--- src/rtl/smem_pkg.sv ---
// Shared types and defaults for the RC4 S-memory sequencer.
// Phase encoding is visible on the phase output and must stay stable.
package smem_pkg;

  localparam int unsigned DataWidthDef  = 8;
  localparam int unsigned WdogCyclesDef = 4096;

  typedef enum logic [2:0] {
    PhIdle = 3'd0,
    PhRst  = 3'd1,
    PhInit = 3'd2,
    PhKsa  = 3'd3,
    PhPrga = 3'd4,
    PhDone = 3'd5,
    PhErr  = 3'd6
  } phase_e;

  // Watchdog counter is at least 13 bits wide and always wide enough to reach the limit.
  function automatic int unsigned wdog_width(input int unsigned cycles);
    int unsigned w;
    w = $clog2(cycles + 1);
    return (w < 13) ? 13 : w;
  endfunction

endpackage

--- src/rtl/smem_port_mux.sv ---
// Combinational 3:1 grant mux for the single S-memory port, keyed by the sequencer phase.
// Only the granted client's request reaches memory; all other write enables are dropped.
module smem_port_mux
  import smem_pkg::*;
#(
  parameter int unsigned DATA_WIDTH = DataWidthDef
) (
  input  phase_e                phase_i,
  input  logic [DATA_WIDTH-1:0] init_address_i,
  input  logic [DATA_WIDTH-1:0] init_data_i,
  input  logic                  init_wren_i,
  input  logic [DATA_WIDTH-1:0] ksa_address_i,
  input  logic [DATA_WIDTH-1:0] ksa_data_i,
  input  logic                  ksa_wren_i,
  input  logic [DATA_WIDTH-1:0] prga_address_i,
  input  logic [DATA_WIDTH-1:0] prga_data_i,
  input  logic                  prga_wren_i,
  output logic [DATA_WIDTH-1:0] mem_address_o,
  output logic [DATA_WIDTH-1:0] mem_data_o,
  output logic                  mem_wren_o
);

  always_comb begin
    mem_address_o = '0;
    mem_data_o    = '0;
    mem_wren_o    = 1'b0;
    case (phase_i)
      PhInit: begin
        mem_address_o = init_address_i;
        mem_data_o    = init_data_i;
        mem_wren_o    = init_wren_i;
      end
      PhKsa: begin
        mem_address_o = ksa_address_i;
        mem_data_o    = ksa_data_i;
        mem_wren_o    = ksa_wren_i;
      end
      PhPrga: begin
        mem_address_o = prga_address_i;
        mem_data_o    = prga_data_i;
        mem_wren_o    = prga_wren_i;
      end
      default: ;
    endcase
  end

endmodule

--- src/rtl/smem_sched.sv ---
// RC4 sequencer: runs init -> KSA -> PRGA clients and owns the single S-memory port.
// Define SMEM_WDOG_EN to enable the per-phase watchdog that can park the sequencer in ERR.
module smem_sched
  import smem_pkg::*;
#(
  parameter int unsigned DATA_WIDTH  = DataWidthDef,
  parameter int unsigned WDOG_CYCLES = WdogCyclesDef
) (
  input  logic                  clk,
  input  logic                  rst,
  input  logic                  start,
  output logic                  busy,
  output logic                  done,
  output logic                  error,
  output logic [2:0]            phase,
  output logic                  sub_rst,
  output logic                  init_start,
  output logic                  ksa_start,
  output logic                  prga_start,
  input  logic                  init_finish,
  input  logic                  ksa_finish,
  input  logic                  prga_finish,
  input  logic [DATA_WIDTH-1:0] init_address,
  input  logic [DATA_WIDTH-1:0] init_data,
  input  logic                  init_wren,
  input  logic [DATA_WIDTH-1:0] ksa_address,
  input  logic [DATA_WIDTH-1:0] ksa_data,
  input  logic                  ksa_wren,
  input  logic [DATA_WIDTH-1:0] prga_address,
  input  logic [DATA_WIDTH-1:0] prga_data,
  input  logic                  prga_wren,
  output logic [DATA_WIDTH-1:0] mem_address,
  output logic [DATA_WIDTH-1:0] mem_data,
  output logic                  mem_wren,
  input  logic [DATA_WIDTH-1:0] mem_q,
  output logic [DATA_WIDTH-1:0] q
);

  phase_e     state_q, state_d;
  logic [2:0] start_q, start_d;
  logic       wdog_trip;

`ifdef SMEM_WDOG_EN
  localparam int unsigned WdogW = wdog_width(WDOG_CYCLES);

  logic [WdogW-1:0] wdog_q, wdog_d;
  logic             running;

  assign running   = (state_q == PhInit) || (state_q == PhKsa) || (state_q == PhPrga);
  // Trips in the last allowed cycle so a phase gets exactly WDOG_CYCLES cycles.
  assign wdog_trip = running && (wdog_q >= WdogW'(WDOG_CYCLES - 1));

  always_comb begin
    wdog_d = wdog_q;
    if (state_d != state_q) begin
      wdog_d = '0;
    end else if (running) begin
      wdog_d = wdog_q + 1'b1;
    end
  end

  always_ff @(posedge clk or posedge rst) begin
    if (rst) begin
      wdog_q <= '0;
    end else begin
      wdog_q <= wdog_d;
    end
  end
`else
  logic unused_wdog;
  assign unused_wdog = ^WDOG_CYCLES;
  assign wdog_trip   = 1'b0;
`endif

  always_ff @(posedge clk or posedge rst) begin
    if (rst) begin
      state_q <= PhIdle;
      start_q <= '0;
    end else begin
      state_q <= state_d;
      start_q <= start_d;
    end
  end

  always_comb begin
    state_d = state_q;
    unique case (state_q)
      PhIdle, PhDone, PhErr: if (start) state_d = PhRst;
      PhRst:  state_d = PhInit;
      PhInit: begin
        if (init_finish)    state_d = PhKsa;
        else if (wdog_trip) state_d = PhErr;
      end
      PhKsa: begin
        if (ksa_finish)     state_d = PhPrga;
        else if (wdog_trip) state_d = PhErr;
      end
      PhPrga: begin
        if (prga_finish)    state_d = PhDone;
        else if (wdog_trip) state_d = PhErr;
      end
      default: state_d = PhIdle;
    endcase
    // Registered pulses land in the first cycle of the phase being entered.
    start_d[0] = (state_d == PhInit) && (state_q != PhInit);
    start_d[1] = (state_d == PhKsa)  && (state_q != PhKsa);
    start_d[2] = (state_d == PhPrga) && (state_q != PhPrga);
  end

  always_comb begin
    busy    = 1'b0;
    done    = 1'b0;
    error   = 1'b0;
    sub_rst = 1'b0;
    unique case (state_q)
      PhIdle: sub_rst = 1'b1;
      PhRst: begin
        sub_rst = 1'b1;
        busy    = 1'b1;
      end
      PhInit, PhKsa, PhPrga: busy = 1'b1;
      PhDone: done = 1'b1;
      PhErr: begin
        sub_rst = 1'b1;
`ifdef SMEM_WDOG_EN
        error   = 1'b1;
`endif
      end
      default: sub_rst = 1'b1;
    endcase
  end

  assign phase      = state_q;
  assign init_start = start_q[0];
  assign ksa_start  = start_q[1];
  assign prga_start = start_q[2];
  assign q          = mem_q;

  smem_port_mux #(
    .DATA_WIDTH (DATA_WIDTH)
  ) u_port_mux (
    .phase_i        (state_q),
    .init_address_i (init_address),
    .init_data_i    (init_data),
    .init_wren_i    (init_wren),
    .ksa_address_i  (ksa_address),
    .ksa_data_i     (ksa_data),
    .ksa_wren_i     (ksa_wren),
    .prga_address_i (prga_address),
    .prga_data_i    (prga_data),
    .prga_wren_i    (prga_wren),
    .mem_address_o  (mem_address),
    .mem_data_o     (mem_data),
    .mem_wren_o     (mem_wren)
  );

endmodule

--- config.mk ---
export PLATFORM = asap7
export DESIGN_NAME = smem_sched
export DESIGN_NICKNAME = d
export VERILOG_FILES = /design/src/rtl/smem_pkg.sv /design/src/rtl/smem_port_mux.sv /design/src/rtl/smem_sched.sv
export SDC_FILE = /design/constraint.sdc
export NUM_CORES = 1
export LEC_CHECK = 0
export ABC_CLOCK_PERIOD_IN_PS = 997
export BUFFER_PORTS_ARGS = -buffer_cell BUFx2_ASAP7_75t_R
export CORE_UTILIZATION = 42
export CORNER = WC
export DETAILED_ROUTE_END_ITERATION = 7
export PLACE_DENSITY = 0.88
export SYNTH_ARGS = -nofsm -noshare
export SYNTH_HDL_FRONTEND = slang
export SYNTH_SLANG_ARGS = --single-unit
--- constraint.sdc ---
# times in ps, capacitances in fF
create_clock -name clk -period 997 [get_ports clk]
set_input_delay 49.85 -clock clk [delete_from_list [all_inputs] [get_ports clk]]
set_output_delay 49.85 -clock clk [all_outputs]
set_load 10 [all_outputs]
==> impl_metrics.csv, run 1 <==
group,metric,value,unit
status,status,"complete, no violations",
final_layout,nets,245,
power_and_ir_drop,ir_drop,4.378,mV
final_layout,mostFrequentLayoutCells,"BUFx2, AO21x1, AND2x2, AO32x1, INVx1",
critical_path,crit_arrival,521,ps
timing,finalCriticalPeriod,570.8,ps
clock_tree,cts_root_buffer,"BUFx2",
routing,first_pass_iters,2,
clock_tree,postCtsSetupRepairBufs,0,
critical_path,worstPathMaxFanout,24,
die,die_y,7.611,um
final_layout,n_antenna_cell,0,
timing,worst_slew_pin_slew,247.3,ps
die,dieArea,57.93,sq um
placed_design,dpl_cell_area,17.39,sq um
final_layout,final_core_util,58.64,%
die,chipWidth,7.611,um
global_route,grt_pass1_wl,562,um
final_layout,syn_to_final_growth,33.19,%
routing,wire_per_inst,1.610,um
synthesis,syn_area,13.22,sq um
power_and_ir_drop,power.density,6656,mW/mm^2
final_layout,fillers,198,
clock_tree,ctsResizeCount,0,
power_and_ir_drop,fin_total_pwr,0.1172,mW
synthesis,avgSynthCellArea,0.1066,sq um
timing,max_freq,1.752,GHz
timing,setup_viol,0,
placed_design,place_congestion,0.5716,
synthesis,synth_top_area_share,17.20,%
critical_path,start_kind,"register",
global_route,track_usage,7.390,%
synthesis,ys_seq_area_share,17.20,%
final_layout,final_common_cell,"BUFx2",
synthesis,synth.yosys.warnings,1,
die,num_rows,20,
timing,tns,0,ps
final_layout,finalInstanceArea,17.61,sq um
timing,slew-limit-headroom,22.71,%
synthesis,synth_largest_area_cell,"DFFASRHQNx1",
clock_tree,cts_max_level,1,
final_layout,stdcell_count,218,
min_path,holdCritPathClass,"in -> async",
critical_path,required,947,ps
job,max_cap_viol_count,0,
clock_tree,cts.reportedPaths.clkPinSlew,18,ps
global_route,grt_max_degree,27,
synthesis,yosys-top-cells-area,"DFFASRHQNx1, AO32x1, AO21x1",
synthesis,ys_ff_latch,6,
final_layout,final_layout_size_suffix_gt1_share,63.48,%
routing,first_iter_violations,37,
placed_design,dpl_worst_slack,482.0,ps
placed_design,dp_hpwl,290.6,um
die,core_area,30.03,sq um
synthesis,ys_types,19,
synthesis,syn_inst,124,
routing,wl,351,um
timing,worst_hold_slack,14.35,ps
clock_tree,cts_buffer_depth,2,
routing,detail-route-antenna-nets,0,
global_route,grt_pass1_vias,1292,
clock_tree,cts_tree,"done",
critical_path,cp-end-kind,"output pin",
timing,rsz0062_at_grt,"no",
routing,vias,1284,
timing,finalHoldViolations,0,
placed_design,placed_cells,215,
timing,slew_viol_final,0,
global_route,grt_overflow,0,
power_and_ir_drop,p_leak,193.7,nW
clock_tree,holdBufCountCts,0,
timing,period_share,57.25,%
timing,finalClockSkew,2.434,ps
die,io_pins,100,
placed_design,io_buffers,82,
timing,fin_ws,426.2,ps
routing,vias_per_cell,5.890,
clock_tree,numCtsBuffers,3,
clock_tree,clk_latency,51,ps
routing,drt_drc_violations_left,0,
clock_tree,clkSinkCount,6,
die,initial_core_util,44.03,%
critical_path,criticalPathCategory,"reg -> out",
final timing paths:
path | from | to | slack, ps | cells after the start
hold / removal | rst | phase[0] | 14 | 2
min in group clk | ksa_finish | start_q[2] | 43 | 2
setup reg to reg | phase[0] | phase[0] | 534 | 4
setup / recovery | phase[0] | mem_address[2] | 426 | 4
hold reg to reg | phase[1] | start_q[0] | 145 | 1
max in group asynchronous | rst | start_q[1] | 961 | 2
logic make-up (layout without fill, tap and decap cells):
logic type | after synthesis | after routing | share of synthesized area [%]
buf+inv | 46 | 95 | 27.78
compound gates | 38 | 38 | 29.11
simple gates | 29 | 29 | 21.83
flops | 6 | 6 | 17.20
other cells | 2 | 7 | 0.6615
xor+xnor | 2 | 2 | 2.426
fa+ha+maj | 1 | 1 | 0.9923
power by group:
part,internal [mW],switching [mW],total (mW)
clock network,0.00236,0.00175,0.00411
logic,0.0336,0.0667,0.100
registers,0.00814,0.00452,0.0127
Yosys cell counts (all sizes together):
cell       instances
AO21              20
DFFASRHQN          6
AND3               6
NOR2               1
AO32              18
MAJ                1
XNOR2              2
BUF               37
TIELO              1
OR3                2
TIEHI              1
INV                9
AND2              19
NAND2              1
worst max-delay path, cell delays in order (launching register included):
cell	delay (ps)
DFFASRHQNx1	187
INVx2	112
AO21x1	57
AO32x1	47
BUFx2	56
per-layer routing:
layer	GRT usage [%]	vias to the layer above	wire length [um]	share of wire [%]
M6	0	0	0	0
M5	4.618	0	42	12
M3	12.87	117	135	38
M4	8.339	59	81	23
M2	11.47	600	92	26
M7	0	-	0	0
M1	-	508	-	-
registers in the layout, summed over array words and instances, names as in the netlist:
name and cells:
start_q 3, phase 3
area by class of cell:
cell class	instances	area, sq um	area share, %
Multi-Input combinational cell	70	7.188	40.81
Timing Repair Buffer	83	6.051	34.35
Sequential cell	6	2.274	12.91
Tap cell	40	1.166	6.623
Inverter	9	0.4082	2.318
Tie cell	7	0.3062	1.738
Clock buffer	3	0.2187	1.242
(Power assumes the default switching activity.)
==> inputs of run 2 (changes only) <==
- ABC_CLOCK_PERIOD_IN_PS: 997 -> 548
- CORE_UTILIZATION: 42 -> 39
- PLACE_DENSITY: 0.88 -> 0.83
- clock period: 997 -> 548 ps (I/O delays scaled with it)
==> run 2 against run 1 <==
  * Non-clock buffer count up 2
  * Critical path depth unchanged
  * Register-to-register slack worse by 390 ps
  * Final area up 1.2%
  * Clock power up 93%
  * Die area up 5.6%
  * Sequential share of layout area down 0.15 points
  * Sequential power up 72%
  * Cell count up 1.8%
  * Count of clock-buffer cells in the layout unchanged
  * Combinational power up 84%
  * Core utilization down 4.3 points
  * Largest cell class unchanged
==> impl_metrics.csv, run 2 (synthesized netlist as in run 1, its figures left out) <==
group,metric,value,unit
die,core_area,32.76,sq um
placed_design,place_congestion,0.5482,
clock_tree,cts.reportedPaths.clkPinSlew,20,ps
clock_tree,numCtsBuffers,3,
die,io_pins,100,
power_and_ir_drop,seq_power_share,10.2,%
power_and_ir_drop,power.share.clock,3.7,%
final_layout,final_layout_size_suffix_gt1_share,63.89,%
final_layout,mostFrequentLayoutCells,"BUFx2, AO21x1, AND2x2, AO32x1, INVx1",
routing,wire_per_inst,1.649,um
clock_tree,clkSinkCount,6,
timing,finalClockSkew,2.263,ps
die,dieArea,61.20,sq um
timing,max_freq,2.006,GHz
global_route,grt_max_degree,25,
routing,wl,366,um
die,num_rows,21,
final_layout,syn_to_final_growth,34.73,%
timing,finalCriticalPeriod,498.5,ps
routing,vias,1322,
die,chipWidth,7.823,um
routing,first_pass_iters,4,
critical_path,required,521,ps
critical_path,criticalPathCategory,"reg -> out",
die,initial_core_util,40.37,%
global_route,track_usage,7.336,%
timing,rsz0062_at_grt,"no",
power_and_ir_drop,p_leak,195.5,nW
min_path,holdCritPathClass,"in -> async",
global_route,grt_pass1_wl,569,um
final_layout,finalInstanceArea,17.82,sq um
timing,period_share,90.97,%
power_and_ir_drop,sw_frac_of_total,62.40,%
critical_path,worstPathMaxFanout,22,
final_layout,nets,247,
status,status,"complete, no violations",
final_layout,n_antenna_cell,0,
timing,slew_viol_final,0,
timing,setup_viol,0,
clock_tree,clk_latency,52,ps
placed_design,io_buffers,82,
power_and_ir_drop,pwr-share-comb,86.1,%
job,max_cap_viol_count,0,
critical_path,cp-end-kind,"output pin",
power_and_ir_drop,power.density,12000,mW/mm^2
timing,worst_slew_pin_slew,185.0,ps
clock_tree,cts_tree,"done",
power_and_ir_drop,fin_total_pwr,0.2138,mW
routing,vias_per_cell,5.955,
final_layout,stdcell_count,222,
global_route,grt_overflow,0,
critical_path,crit_arrival,471,ps
final_layout,final_common_cell,"BUFx2",
placed_design,placed_cells,218,
clock_tree,cts_buffer_depth,2,
placed_design,dpl_cell_area,17.53,sq um
final_layout,final_core_util,54.38,%
timing,slew-limit-headroom,42.18,%
routing,first_iter_violations,67,
clock_tree,cts_max_level,1,
power_and_ir_drop,power.switching,0.1334,mW
global_route,grt_pass1_vias,1310,
critical_path,start_kind,"register",
power_and_ir_drop,ir_drop,5.180,mV
clock_tree,cts_root_buffer,"BUFx2",
timing,tns,0,ps
die,die_y,7.823,um
placed_design,dp_hpwl,301.5,um
routing,detail-route-antenna-nets,0,
power_and_ir_drop,p_int,0.08019,mW
timing,finalHoldViolations,0,
routing,drt_drc_violations_left,0,
==> run 2: worst max-delay path, stage by stage, from the launching register on <==
cell and delay (ps):
DFFASRHQNx1 155, INVx2 94, AO21x1 54, AO32x1 47, BUFx2 56
==> run 2: cell type report <==
type | count | area [sq um]
Tie cell | 7 | 0.3062
Sequential cell | 6 | 2.274
Fill cell | 205 | 14.94
Timing Repair Buffer | 85 | 6.197
Tap cell | 42 | 1.225
Multi-Input combinational cell | 70 | 7.188
Clock buffer | 3 | 0.2187
Inverter | 9 | 0.4082
==> run 2: power groups by stage <==
stage	sequential (mW)	combinational [mW]	clock, mW
final	0.0218	0.184	0.00793
after global routing	0.0224	0.190	0.00843
after CTS	0.0219	0.185	0.00806
after detailed placement	0.0221	0.185	0
after global placement	0.0218	0.184	0
after floorplan	0.0179	0.187	0
==> run 2: stage by stage <==
stage               hold slack (ps)  worst slack [ps]
finish                        17.34             49.50
global route                  16.83             31.98
CTS                           16.10             54.70
detailed placement            52.20             114.7
global placement              51.11             121.3
floorplan                     18.40             187.3
==> run 2: layer usage <==
metal	up-vias	global-route usage (%)	routed length (um)	part of all wire (%)
M2	644	13.73	114	31
M4	47	7.708	86	23
M1	512	-	-	-
M7	-	0	0	0
M3	119	12.10	138	38
M5	0	3.386	27	7.4
M6	0	0	0	0
==> run 2: final timing paths <==
check	start	endpoint	slack, ps	cells after the start
hold reg to reg	phase[2]	phase[2]	136	2
max in group asynchronous	rst	start_q[2]	507	3
min in group clk	ksa_finish	start_q[2]	18	2
setup reg to reg	phase[1]	phase[2]	141	4
setup / recovery	phase[0]	mem_data[5]	49	4
hold / removal	rst	start_q[0]	17	3
==> run 2: what timing repair did <==
item / in CTS / in global routing
setup buffers: 0 / 0
hold buffers: 1 / 0
endpoints found under the hold margin: 6 / 0
resized for setup: 0 / 0
==> inputs of run 3 (changes only) <==
- ABC_AREA: default -> 1
- CELL_PAD_IN_SITES_DETAIL_PLACEMENT: default -> 0
- CELL_PAD_IN_SITES_GLOBAL_PLACEMENT: default -> 1
- CORE_UTILIZATION: 39 -> 33
- PLACE_DENSITY: 0.83 -> default
- PLACE_DENSITY_LB_ADDON: default -> 0.1
==> run 3 against run 2 <==
  * Maximum frequency shrank 1.4%
  * Final area increased by 39%
  * Power increased by 31%
  * Die area grew 52%
  * Core utilization fell by 9.3 points
  * Critical endpoint is now mem_address[7]
  * Largest cell class unchanged
==> impl_metrics.csv, run 3 <==
group,metric,value,unit
critical_path,reg2reg_depth,4,
synthesis,yosysMostFrequentCell,"NAND2x1",
timing,finalCriticalPeriod,505.7,ps
global_route,track_usage,5.397,%
timing,worst_slew_pin_slew,186.2,ps
critical_path,slowest_stage,"DFFASRHQNx1",
timing,max_freq,1.977,GHz
critical_path,required,521,ps
critical_path,r2r_slack,184,ps
critical_path,cp-end-kind,"output pin",
final_layout,final_common_cell,"BUFx2",
clock_tree,postCtsSetupRepairBufs,0,
die,io_pins,100,
timing,setup_viol,0,
power_and_ir_drop,p_leak,264.9,nW
clock_tree,cts_root_buffer,"BUFx2",
synthesis,synthTopCellsByCount,"NAND2x1, NAND2x2, NAND3x2",
critical_path,path_buf_inv,1,
synthesis,synth.yosys.warnings,1,
clock_tree,ctsResizeCount,0,
power_and_ir_drop,fin_total_pwr,0.2809,mW
timing,fin_ws,42.25,ps
critical_path,cp_cell_sequence,"AND3x4 > NAND2x1 > NAND3x2 > BUFx2",
global_route,grt_pass1_vias,1486,
placed_design,dp_hpwl,344.7,um
clock_tree,cts.reportedPaths.clkPinSlew,20,ps
synthesis,synthArstFlopShare,100.0,%
timing,finalClockSkew,2.793,ps
routing,first_pass_iters,2,
timing,tns,0,ps
final_layout,final_layout_size_suffix_gt1_share,66.67,%
critical_path,crit_arrival,478,ps
final_layout,syn_to_final_growth,29.01,%
clock_tree,cts_buffer_depth,2,
routing,wl,390,um
synthesis,synthFlopType,"DFFASRHQNx1",
critical_path,start_kind,"register",
die,die_y,9.636,um
critical_path,worstPathMaxFanout,17,
clock_tree,clk_latency,52,ps
timing,rsz0062_at_grt,"no",
min_path,min_to,"start_q[2]",
routing,wire_per_inst,1.512,um
routing,vias,1321,
placed_design,place_congestion,0.5126,
min_path,whs_path_depth,2,
synthesis,ys_types,28,
final_layout,mostFrequentLayoutCells,"BUFx2, NAND2x1, NAND2x2, NAND3x2, INVx1",
clock_tree,numCtsBuffers,3,
clock_tree,clkSinkCount,6,
placed_design,dpl_worst_slack,101.2,ps
status,status,"complete, no violations",
synthesis,synth_top_area_share,25.76,%
clock_tree,holdBufCountCts,1,
job,max_cap_viol_count,0,
global_route,grt_overflow,0,
clock_tree,cts_tree,"done",
power_and_ir_drop,ir_drop,2.107,mV
synthesis,syn_area,19.25,sq um
critical_path,worstReg2RegEnd,"phase[2]",
global_route,grt_pass1_wl,636,um
die,num_rows,27,
die,dieArea,92.85,sq um
routing,detail-route-antenna-nets,0,
synthesis,ys_seq_area_share,11.82,%
synthesis,ys_ff_latch,6,
timing,finalHoldViolations,0,
timing,slew-limit-headroom,41.81,%
routing,vias_per_cell,5.120,
die,chipWidth,9.636,um
die,initial_core_util,34.92,%
min_path,holdCritPathClass,"in -> reg",
synthesis,yosys-top-cells-area,"NAND3x2, NAND2x1, NAND2x2",
final_layout,nets,271,
global_route,grt_max_degree,22,
routing,drt_drc_violations_left,0,
critical_path,cp_top_family,"simple AND/OR/NAND/NOR gates",
critical_path,criticalPathCategory,"reg -> out",
critical_path,critical_path.max_stage_delay,164,ps
routing,first_iter_violations,9,
synthesis,avgSynthCellArea,0.1469,sq um
synthesis,syn_inst,131,
synthesis,synth_largest_area_cell,"NAND3x2",
clock_tree,cts_max_level,1,
min_path,hold_start,"ksa_finish",
die,core_area,55.11,sq um
power_and_ir_drop,power.density,11310,mW/mm^2
critical_path,r2r_start,"phase[2]",
placed_design,io_buffers,82,
final_layout,fillers,294,
final_layout,n_antenna_cell,0,
timing,slew_viol_final,0,
timing,period_share,92.29,%
## run 3: logic make-up after synthesis
kind of cell | Yosys count | share of synthesized area, %
flip-flops | 6 | 11.82
other | 2 | 0.4545
XOR/XNOR | 2 | 1.667
buffers and inverters | 30 | 17.05
AND/OR/NAND/NOR | 88 | 67.20
AO/OA/AOI/OAI | 3 | 1.818
## run 3: cell type report
class	instances	area, sq um	share of cell area (%)
tie	7	0.3062	1.233
inverter	11	0.7290	2.936
sequential	6	2.274	9.160
tap	54	1.575	6.342
clock buffer	3	0.2187	0.8808
multi-input combinational	93	13.60	54.79
timing repair buffer	84	6.124	24.66
## run 3: how the worst max path moves through the flow
stage / startpoint / endpoint / slack [ps] / depth (start not counted)
after CTS: phase[2] / mem_address[7] / 40 / 4
after detailed placement: phase[2] / mem_address[7] / 101 / 4
final: phase[2] / mem_address[7] / 42 / 4
after global routing: phase[2] / mem_address[7] / 27 / 4
after global placement: phase[2] / mem_address[7] / 108 / 4
after floorplan: phase[0] / mem_address[0] / 188 / 6
## run 3: worst register-to-register path, stage delays in order, from the launching register on
cell	delay [ps]
DFFASRHQNx1	163
INVx11	25
AND3x4	91
AOI21x1	40
OAI21x1	17
## run 3: stage by stage
| step | area [sq um] | instances | hold WS [ps] | util (%) |
|---|---|---|---|---|
| after floorplan | 19.46 | 136 | 18.40 | - |
| after global placement | 24.54 | 254 | 50.95 | 44.52 |
| after detailed placement | 24.54 | 254 | 52.63 | 44.52 |
| after CTS | 24.83 | 258 | 6.821 | 45.05 |
| after global routing | 24.83 | 258 | 5.998 | 45.05 |
| final | 24.83 | 258 | 7.113 | 45.05 |
## run 3: where the power goes
| part | internal [mW] | switching [mW] |
|---|---|---|
| sequential | 0.0153 | 0.0100 |
| combinational | 0.0742 | 0.173 |
| clock | 0.00431 | 0.00351 |
| total | 0.0939 | 0.187 |
## run 3: routing by layer
metal,wire length (um),share of wire [%],global-route usage (%)
M5,52,13,4.115
M3,162,42,9.637
M4,62,16,3.987
M7,0,0,0
M2,112,29,9.191
M6,0,0,0
